$ cat config.mk
export PLATFORM = ihp-sg13g2
export DESIGN_NAME = counter_cmd_driver
export DESIGN_NICKNAME = d
export VERILOG_FILES = /design/src/rtl/counter_pkg.sv /design/src/rtl/cmd_fifo.sv /design/src/rtl/counter_cmd_driver.sv
export SDC_FILE = /design/constraint.sdc
export NUM_CORES = 1
export LEC_CHECK = 0
export BUFFER_PORTS_ARGS = -buffer_cell sg13g2_buf_1
export CAP_MARGIN = 15
export CORE_UTILIZATION = 30
export CTS_CLUSTER_SIZE = 5
export DETAILED_ROUTE_END_ITERATION = 10
export PLACE_DENSITY = 0.5
export SLEW_MARGIN = 20
export SYNTH_ARGS = -nofsm -noshare
export SYNTH_HDL_FRONTEND = slang
export SYNTH_SLANG_ARGS = --single-unit
$ cat constraint.sdc
create_clock -name clk -period 1.5 [get_ports clk]
set_input_delay 0.3 -clock clk [delete_from_list [all_inputs] [get_ports clk]]
set_output_delay 0.3 -clock clk [all_outputs]
set_load 0.05 [all_outputs]
$ cat src/rtl/counter_pkg.sv
// Shared definitions for the counter command driver: op encodings and FSM states.
package counter_pkg;

  localparam int OP_W = 2;

  typedef enum logic [OP_W-1:0] {
    OP_HOLD = 2'b00,
    OP_UP   = 2'b01,
    OP_DOWN = 2'b10,
    OP_LOAD = 2'b11
  } op_e;

  typedef enum logic {
    ST_IDLE = 1'b0,
    ST_EXEC = 1'b1
  } state_e;

endpackage

$ cat src/rtl/cmd_fifo.sv
// Power-of-two circular command FIFO with flush; head entry is visible on rdata_o.
module cmd_fifo #(
  parameter int W     = 10,
  parameter int DEPTH = 4
) (
  input  logic                     clk,
  input  logic                     rst_n,
  input  logic                     push_i,
  input  logic [W-1:0]             wdata_i,
  input  logic                     pop_i,
  input  logic                     flush_i,
  output logic [W-1:0]             rdata_o,
  output logic                     full_o,
  output logic                     empty_o,
  output logic [$clog2(DEPTH):0]   level_o
);

  localparam int AW = $clog2(DEPTH);
  localparam int LW = AW + 1;

  logic [W-1:0]  mem_q [DEPTH];
  logic [AW-1:0] wrPtr_q;
  logic [AW-1:0] rdPtr_q;
  logic [LW-1:0] count_q;
  logic          doPush;
  logic          doPop;

  assign full_o  = (count_q == LW'(DEPTH));
  assign empty_o = (count_q == '0);
  assign level_o = count_q;
  assign rdata_o = mem_q[rdPtr_q];
  assign doPush  = push_i && !full_o && !flush_i;
  assign doPop   = pop_i && !empty_o && !flush_i;

  // Pointers wrap naturally because DEPTH is a power of two.
  always_ff @(posedge clk or negedge rst_n) begin
    if (!rst_n) begin
      wrPtr_q <= '0;
      rdPtr_q <= '0;
      count_q <= '0;
    end else if (flush_i) begin
      wrPtr_q <= '0;
      rdPtr_q <= '0;
      count_q <= '0;
    end else begin
      if (doPush) wrPtr_q <= wrPtr_q + AW'(1);
      if (doPop)  rdPtr_q <= rdPtr_q + AW'(1);
      unique case ({doPush, doPop})
        2'b10:   count_q <= count_q + LW'(1);
        2'b01:   count_q <= count_q - LW'(1);
        default: count_q <= count_q;
      endcase
    end
  end

  always_ff @(posedge clk) begin
    if (doPush) mem_q[wrPtr_q] <= wdata_i;
  end

endmodule

$ cat src/rtl/counter_cmd_driver.sv
// Queues HOLD/UP/DOWN/LOAD commands and replays each as a timed control
// sequence for a downstream counter, while tracking that counter's value.
module counter_cmd_driver
  import counter_pkg::*;
#(
  parameter int N     = 8,
  parameter int DEPTH = 4
) (
  input  logic                   clk,
  input  logic                   rst_n,
  input  logic                   abort,
  input  logic                   cmd_valid,
  output logic                   cmd_ready,
  input  logic [OP_W-1:0]        cmd_op,
  input  logic [N-1:0]           cmd_operand,
  output logic [OP_W-1:0]        control,
  output logic [N-1:0]           parallel_in,
  output logic                   busy,
  output logic                   cmd_done,
  output logic [N-1:0]           shadow_count,
  output logic                   wrap,
  output logic [$clog2(DEPTH):0] level
);

  logic              fifoFull;
  logic              fifoEmpty;
  logic              fifoPush;
  logic              fifoPop;
  logic [N+OP_W-1:0] fifoHead;
  op_e               headOp;
  logic [N-1:0]      headVal;
  logic [N-1:0]      startRemaining;
  logic [N-1:0]      startParallel;
  logic              lastCycle;

  state_e            state_q;
  op_e               control_q;
  logic [N-1:0]      parallelIn_q;
  logic [N-1:0]      remaining_q;
  logic              readyEn_q;
  logic [N-1:0]      shadow_q;
  logic [N-1:0]      shadow_d;
  logic              wrap_q;
  logic              wrap_d;

  cmd_fifo #(
    .W     (N + OP_W),
    .DEPTH (DEPTH)
  ) u_cmd_fifo (
    .clk     (clk),
    .rst_n   (rst_n),
    .push_i  (fifoPush),
    .wdata_i ({cmd_op, cmd_operand}),
    .pop_i   (fifoPop),
    .flush_i (abort),
    .rdata_o (fifoHead),
    .full_o  (fifoFull),
    .empty_o (fifoEmpty),
    .level_o (level)
  );

  assign headOp  = op_e'(fifoHead[N+OP_W-1:N]);
  assign headVal = fifoHead[N-1:0];

  // LOAD is always a single cycle; the other ops repeat operand+1 times.
  assign startRemaining = (headOp == OP_LOAD) ? '0 : headVal;
  assign startParallel  = (headOp == OP_LOAD) ? headVal : '0;

  assign lastCycle = (state_q == ST_EXEC) && (remaining_q == '0);
  assign cmd_ready = readyEn_q && !fifoFull && !abort;
  assign fifoPush  = cmd_valid && cmd_ready;
  assign fifoPop   = !abort && !fifoEmpty && ((state_q == ST_IDLE) || lastCycle);
  assign cmd_done  = lastCycle && !abort;
  assign busy      = (state_q == ST_EXEC) || !fifoEmpty;

  assign control      = control_q;
  assign parallel_in  = parallelIn_q;
  assign shadow_count = shadow_q;
  assign wrap         = wrap_q;

  always_ff @(posedge clk or negedge rst_n) begin
    if (!rst_n) begin
      state_q      <= ST_IDLE;
      control_q    <= OP_HOLD;
      parallelIn_q <= '0;
      remaining_q  <= '0;
      readyEn_q    <= 1'b0;
    end else begin
      readyEn_q <= 1'b1;
      if (abort) begin
        state_q      <= ST_IDLE;
        control_q    <= OP_HOLD;
        parallelIn_q <= '0;
        remaining_q  <= '0;
      end else if (fifoPop) begin
        state_q      <= ST_EXEC;
        control_q    <= headOp;
        parallelIn_q <= startParallel;
        remaining_q  <= startRemaining;
      end else if (state_q == ST_EXEC) begin
        if (remaining_q != '0) begin
          remaining_q <= remaining_q - N'(1);
        end else begin
          state_q      <= ST_IDLE;
          control_q    <= OP_HOLD;
          parallelIn_q <= '0;
        end
      end
    end
  end

  // The shadow follows whatever control is on the wire, including on an abort edge.
  always_comb begin
    shadow_d = shadow_q;
    wrap_d   = 1'b0;
    if (state_q == ST_EXEC) begin
      unique case (control_q)
        OP_UP: begin
          shadow_d = shadow_q + N'(1);
          wrap_d   = &shadow_q;
        end
        OP_DOWN: begin
          shadow_d = shadow_q - N'(1);
          wrap_d   = ~|shadow_q;
        end
        OP_LOAD: shadow_d = parallelIn_q;
        default: shadow_d = shadow_q;
      endcase
    end
  end

  always_ff @(posedge clk or negedge rst_n) begin
    if (!rst_n) begin
      shadow_q <= '0;
      wrap_q   <= 1'b0;
    end else begin
      shadow_q <= shadow_d;
      wrap_q   <= wrap_d;
    end
  end

endmodule
# After elaboration in Yosys (flattened, before gate mapping)
# Memory sizes are Yosys's and may differ from the RTL's.
# Index checks and enable logic that the tools add are counted.
# word_totals
ff_bits	36
ram_bits	40
inputBits	14
output_inout_bits	25
elab_cells	87
memories	1
# mem_list
name	words	word_bits	read_ports	rd_ports_with_merged_regs	write_ports	line	rtl
u_cmd_fifo.mem_q	4	10	1	0	1	cmd_fifo.sv:21	logic [W-1:0] mem_q [DEPTH];
# classes
add_sub_neg	7
eq_ne	8
mux	29
bitwise_logic	1
n_reduce_logical	31
# op_table
operator	count
two-way mux 8 bit	10
case mux 8 bit (3 select lines)	1
two-way mux 2 bit	8
subtractor 8 x 1 -> 8 bit (second input constant)	2
nonzero test 3 bit	4
logical AND 1 bit	11
adder 8 x 1 -> 8 bit (second input constant)	1
== test 2 bit (second input constant)	4
zero test 8 bit	1
AND reduction 8 bit	1
nonzero test 8 bit	1
OR reduction 8 bit	1
two-way mux 1 bit	7
case mux 3 bit (2 select lines)	1
AND reduction 2 bit	3
adder 2 x 1 -> 2 bit (second input constant)	2
== test 2 x 1 -> 1 bit (second input constant)	2
zero test 1 bit	4
nonzero test 2 bit	2
adder 3 x 1 -> 3 bit (second input constant)	1
== test 3 bit (second input constant)	1
zero test 3 bit	1
two-way mux 3 bit	1
inequality test 3 x 2 -> 1 bit (second input constant)	1
other kinds (4)	5

# Depth between registers and ports, before layout
# Gate-level depths: netlist (run 1).
# depth
depth_word	10
mapped_depth	7
depth_no_buf	5

# Cells and area by module
# A second synthesis (run 1) with hierarchy kept.
# unflattened
hier_cells	399
area_unflattened_um2	7378.9
# modules_own_cells
module	instances	cells_per_inst	area_per_inst_um2	seq_area_each_um2
cmd_fifo	1	146	3944.5	2302.5
counter_cmd_driver	1	253	3434.4	1420.7

# Worst setup path after synthesis (run 1)
# Ideal clock, no wire load.
# synth_timing
kind	register to output
startpoint	register remaining_q[0]
endpoint	output port cmd_done
arrival_time_ns	1.119
required_ns	1.200
path_slack_ns	0.081
stages_incl_launch_ff	4
n_path_buf	1
path_cell_list	dfrbpq_1 -> or3_1 -> buf_1 -> nor4_1
# synth_between
elab_chain_cells	3
# synth_rtl
item	line	rtl
from (decl)	counter_cmd_driver.sv:39	logic [N-1:0] remaining_q;
from (signal assigned)	counter_cmd_driver.sv:99	remaining_q <= startRemaining;
from (signal assigned)	counter_cmd_driver.sv:102	remaining_q <= remaining_q - N'(1);
zero test 8 bit	counter_cmd_driver.sv:69	assign lastCycle = (state_q == ST_EXEC) && (remaining_q == '0);
logical AND 1 bit	counter_cmd_driver.sv:69	
logical AND 1 bit	counter_cmd_driver.sv:73	assign cmd_done = lastCycle && !abort;
to (decl)	counter_cmd_driver.sv:19	output logic cmd_done,
# No other way between the ends.

# Worst setup path in the final report (run 1)
# layout_timing
startpoint	register remaining_q[3]
endpoint	output port cmd_done
# Same word-level chain as after synthesis.

==> results.json, run 1 <==
{
  "worst_setup_path_start_kind": "register",
  "fin_crit_sh_pct": 95.5,
  "place_area_um2": 7670,
  "utilization_pct": 36.7,
  "vias": 3007,
  "worst-setup-path-type": "register to output pin",
  "track_usage_pct": 5.13,
  "violations": "max-fanout violations",
  "maxSlewViolCount": 0,
  "grt_first_pass_wirelength_mm": 20.5,
  "ir_worst_vdd_v": 0.0102,
  "post-route-min-period_ps": 1430,
  "synthCells": 355,
  "drtAntennaViolNets": 0,
  "area_growth_pct": 20.4,
  "tapCellCount": 0,
  "end_kind": "output pin",
  "routed_wl_mm": 13.1,
  "cts-root-buf": "buf_8",
  "setup_tns_ps": 0,
  "first_global_vias": 3026,
  "insertion_delay_ps": 290,
  "clock_path_buffers": 2,
  "status": "finished with violations",
  "ios": 39,
  "design_area_um2": 8470,
  "portBuffers": 38,
  "synth_area_um2": 7040,
  "final_nets": 478,
  "ys_warn_count": 1,
  "worst_pin_slew_ps": 270,
  "worstPathMaxFanout": 7,
  "grt_start_max_net_pins": 17,
  "placed_cells": 444,
  "drt_iter0_drc": 183,
  "antenna_found_initial": 0,
  "routedWlPerCell_um": 28.0,
  "clkTransAtPathRegs_ps": 30,
  "power_frac_comb_pct": 23.1,
  "hold_ws_ps": 238,
  "ctsHoldBuffers": 0,
  "cts_tree": "built",
  "crit_required_ps": 1200,
  "die_h_um": 188,
  "seqPwrFrac_pct": 46.5,
  "arrival_ps": 1130,
  "syn-mean-instance-area_um2": 19.8,
  "routabilityCongestion": 0.474,
  "fill_cells": 1445,
  "drv_fanout": 1,
  "n_antenna_cell": 0,
  "regArea_um2": 3720,
  "drc": 0,
  "p_leak_uw": 0.960,
  "p_int_uw": 5540,
  "grt_setup_unrepaired": "true",
  "core-area_um2": 23100,
  "yosysSeqAreaShare_pct": 52.9,
  "power_frac_clock_pct": 30.4,
  "clock.fmax_ghz": 0.698,
  "final_cells": 466,
  "overflow": 0,
  "power.density_nw_per_um2": 885,
  "hpwlAfterDp_mm": 10.1,
  "die_w_um": 188,
  "cap_violations": 0,
  "switching_share_pct": 26.1,
  "cts_inserted_buffers": 17,
  "hold_class": "input port to register",
  "initial_utilization_pct": 30.5,
  "drt_pass1_iterations": 4,
  "multi_input_area_um2": 3030,
  "setup_violations": 0,
  "vias_per_cell": 6.45,
  "drive_gt1_share_pct": 7.08,
  "switchingPower_uw": 1950,
  "synth-seq-cells": 76,
  "final_hold_viol_count": 0,
  "clock_sinks": 76,
  "htree_num_levels": 4,
  "fin_skew_ps": 4.89,
  "synthDistinctLibCells": 33,
  "slew_headroom_pct": 89.2,
  "die_area_um2": 35400,
  "fp-row-count": 40
}
sequential cells by signal (all words and copies together) (netlist names), 2 cells and up:
name and flops:
u_cmd_fifo.level_o 3, remaining_q 8, u_cmd_fifo.mem_q 40, u_cmd_fifo.rdPtr_q 2
shadow_count 8, u_cmd_fifo.wrPtr_q 2, control 2, parallel_in 8
power groups by stage:
stage | clock network (µW) | logic (µW) | registers (µW)
finish | 2280 | 1730 | 3490
floorplan | 0 | 1180 | 3630
detailed placement | 0 | 1710 | 3520
CTS | 2310 | 1730 | 3490
global placement | 0 | 1710 | 3510
global route | 2390 | 1890 | 3530
cells in the final DEF (no fill, tap or decap), drive strengths merged, types with 4 or more instances in the layout:
master and count:
buf 87, dfrbpq 76, mux2 42, tiehi 41, nor2 26, inv 24
o21ai 24, nand2 18, a21oi 17, a22oi 16, nor3 12, nor4 12
nand3 10, mux4 10, nand2b 10, a221oi 9, and2 6, nor2b 4
path summary, 6_finish.rpt:
check                                               to  cells past startpoint                    from  slack [ps]
worst max-delay path                          cmd_done                      3          remaining_q[3]          70
worst min-delay path            u_cmd_fifo.mem_q[3][1]                      2          cmd_operand[1]         240
worst max register to register          parallel_in[7]                      5          remaining_q[3]         180
worst min register to register  u_cmd_fifo.mem_q[2][3]                      1  u_cmd_fifo.mem_q[2][3]         320
max in group asynchronous        u_cmd_fifo.wrPtr_q[1]                      2                   rst_n         840
min in group asynchronous               remaining_q[7]                      1                   rst_n         360
timing repair:
item,4_1_cts,5_1_grt
resized for setup,2,1
pin swaps,0,1
setup buffers,0,1
endpoints found under the setup margin,2,2
layer usage:
metal	global-route usage, %	up-vias	wire length [µm]
Metal1	-	1544	-
Metal2	12.7	1387	6760
Metal3	8.13	76	5920
Metal4	0.239	0	368
Metal5	0	-	0
synthesized netlist by cell type:
cell type | instances | share of area, %
dfrbpq_1 | 76 | 53
mux2_1 | 42 | 11
nor2_1 | 26 | 2.7
o21ai_1 | 24 | 3.1
inv_1 | 20 | 1.5
nand2_1 | 18 | 1.9
a22oi_1 | 16 | 2.5
a21oi_1 | 14 | 1.8
buf_1 | 11 | 1.1
mux4_1 | 10 | 5.4
nand2b_1 | 10 | 1.3
nand3_1 | 10 | 1.3
nor3_1 | 10 | 1.3
a221oi_1 | 9 | 1.9
nor4_1 | 8 | 1.2
and2_1 | 6 | 0.77
buf_2 | 6 | 0.77
nor2b_1 | 4 | 0.52
nor4_2 | 4 | 1.2
a21o_1 | 3 | 0.54
a21oi_2 | 3 | 0.62
and4_1 | 3 | 0.62
or2_1 | 3 | 0.39
or3_1 | 3 | 0.54
and3_1 | 2 | 0.36
buf_4 | 2 | 0.41
nand3b_1 | 2 | 0.36
nor3_2 | 2 | 0.46
or4_1 | 2 | 0.41
xnor2_1 | 2 | 0.41
xor2_1 | 2 | 0.41
buf_8 | 1 | 0.34
tiehi | 1 | 0.10
worst max-delay path: stages, from the launching register on:
cell,delay (ps)
dfrbpq_1,240
or4_1,260
nor4_2,200
buf_8,140
final cells by class:
cell class | count | share of cell area [%]
clock buffers | 17 | 8.85
clock inverters | 4 | 0.257
inverters | 20 | 1.29
multi-input cells | 238 | 35.8
flip-flops and latches | 76 | 43.9
tie cells | 41 | 3.51
repair buffers | 70 | 6.38
per-stage QoR:
step           setup WS [ps]  total power [µW]
3_5_place_dp             109              5230
3_3_place_gp             138              5210
2_1_floorplan           81.1              4810
5_1_grt                -16.3              7810
4_1_cts                 16.1              7540
6_report                67.5              7500
logic make-up (layout without fill, tap and decap cells):
kind of cell              Yosys count  in the layout  synth area share, %
xor gates and xnor gates            4              4                0.825
other                               1             41                0.103
DFF                                76             76                 52.9
buffers and inverters              40            111                 4.20
AOI/OAI and AO/OA                  69             69                 10.4
muxes                              52             52                 16.2
and+or+nand+nor                   113            113                 15.3
(Power assumes the default switching activity.)
==> run 2, diff against run 1 <==
--- a/config.mk
+++ b/config.mk
@@ -11,6 +11,7 @@
 export CTS_CLUSTER_SIZE = 5
 export DETAILED_ROUTE_END_ITERATION = 10
 export PLACE_DENSITY = 0.5
+export SETUP_SLACK_MARGIN = 0.1
 export SLEW_MARGIN = 20
 export SYNTH_ARGS = -nofsm -noshare
 export SYNTH_HDL_FRONTEND = slang
==> results.json, run 2 (synthesized netlist as in run 1, its figures left out) <==
{
  "cap_violations": 0,
  "power_frac_comb_pct": 23.5,
  "worst-setup-path-type": "register to output pin",
  "setup_tns_ps": 0,
  "grt_first_pass_wirelength_mm": 20.7,
  "area_growth_pct": 21.3,
  "final_hold_viol_count": 0,
  "power.density_nw_per_um2": 886,
  "end_kind": "output pin",
  "overflow": 0,
  "n_antenna_cell": 0,
  "fin_crit_sh_pct": 91.8,
  "ios": 39,
  "power_frac_clock_pct": 30.2,
  "cts_tree": "built",
  "grt_start_max_net_pins": 17,
  "layout_common_cells": "dfrbpq_1 (74), buf_1 (67), mux2_1 (42)",
  "drc": 0,
  "worst_slack_ps": 123,
  "die_area_um2": 35400,
  "worst_pin_slew_ps": 274,
  "maxSlewViolCount": 0,
  "r2r_start": "shadow_count[0]",
  "cts-root-buf": "buf_8",
  "die_h_um": 188,
  "worstPathMaxFanout": 6,
  "drtAntennaViolNets": 0,
  "worst_setup_path_start_kind": "register",
  "p_leak_uw": 0.955,
  "die_w_um": 188,
  "first_global_vias": 3069,
  "post-place-ws_ps": 145,
  "ctsHoldBuffers": 0,
  "seqPwrFrac_pct": 46.3,
  "routabilityCongestion": 0.467,
  "routed_wl_mm": 13.2,
  "crit_required_ps": 1200,
  "rr_worst_depth": 5,
  "ff2ff_setup_slack_ps": 250,
  "clkTransAtPathRegs_ps": 30,
  "clock_sinks": 76,
  "arrival_ps": 1080,
  "track_usage_pct": 5.24,
  "tapCellCount": 0,
  "htree_num_levels": 4,
  "fp-row-count": 40,
  "initial_utilization_pct": 30.5,
  "insertion_delay_ps": 300,
  "largest_register": "u_cmd_fifo.mem_q",
  "final_common_cell": "dfrbpq_1",
  "ir_worst_vdd_v": 0.00822,
  "drv_fanout": 1,
  "switchingPower_uw": 1970,
  "vias_per_cell": 6.30,
  "utilization_pct": 37.0,
  "slew_headroom_pct": 89.1,
  "hold_end": "u_cmd_fifo.mem_q[3][0]",
  "clock_path_buffers": 2,
  "status": "finished with violations",
  "antenna_found_initial": 0,
  "drive_gt1_share_pct": 8.30,
  "core-area_um2": 23100,
  "drt_pass1_iterations": 4,
  "crit_start": "remaining_q[3]",
  "hold_ws_ps": 234,
  "post-route-min-period_ps": 1380,
  "portBuffers": 38,
  "switching_share_pct": 26.1,
  "cts_inserted_buffers": 17,
  "total_power_uw": 7560,
  "rr_endpoint": "shadow_count[7]",
  "hold_class": "input port to register",
  "hpwlAfterDp_mm": 10.2,
  "final_nets": 482,
  "routedWlPerCell_um": 28.1,
  "drt_iter0_drc": 115,
  "grt_setup_unrepaired": "true",
  "setup_violations": 0,
  "fill_cells": 1466,
  "vias": 2962,
  "clock.fmax_ghz": 0.726,
  "holdPathStages": 2,
  "largest_register_ffs": 40,
  "fin_skew_ps": 6.89,
  "p_int_uw": 5580,
  "violations": "max-fanout violations",
  "hp-start": "cmd_operand[0]"
}
run 2: area by class of cell:
cell class	instances	area [µm²]	share of cell area, %
Sequential cell	76	3730	43.7
Multi-Input combinational cell	238	3030	35.5
Clock buffer	17	749	8.78
Timing Repair Buffer	74	599	7.02
Tie cell	41	298	3.49
Inverter	20	109	1.28
Clock inverter	4	21.8	0.255
run 2: worst max-delay path by stage:
stage                             end  slack (ps)
2_1_floorplan          parallel_in[2]         110
3_3_place_gp   u_cmd_fifo.mem_q[3][8]         170
3_5_place_dp    u_cmd_fifo.level_o[1]         150
4_1_cts                      cmd_done          80
5_1_grt                      cmd_done          50
6_report                     cmd_done         120
run 2: power by group through the flow:
stage / registers (µW) / clock network [µW] / logic, µW
2_1_floorplan: 3630 / 0 / 1190
3_3_place_gp: 3510 / 0 / 1740
3_5_place_dp: 3520 / 0 / 1740
4_1_cts: 3500 / 2320 / 1780
5_1_grt: 3540 / 2400 / 1950
6_report: 3500 / 2280 / 1780
run 2: critical path, cell delays in order, from the launching register on:
cell,delay (ps)
dfrbpq_1,190
buf_8,90
or4_1,180
nor4_2,180
buf_8,140
run 2: through the flow:
step | instance area, µm² | cells
final | 8530 | 470
after global routing | 8530 | 470
after CTS | 8520 | 470
after detailed placement | 7720 | 448
after global placement | 7720 | 448
after floorplan | 7340 | 395
run 2: per-layer routing:
metal   vias up  track usage [%]  wire length [µm]  part of all wire (%)
Metal1     1547                -                 -                     -
Metal2     1349             13.0              6960                    53
Metal5        -                0                 2                 0.015
Metal4        2           0.0377               234                   1.8
Metal3       64             8.39              6030                    46
run 2: timing repair:
action / CTS / global route
setup endpoints to repair: 2 / 2
endpoints found under the hold margin: 0 / 0
setup buffers: 1 / 0
cloned: 0 / 0
gates resized for setup: 4 / 4
pin swaps: 2 / 1
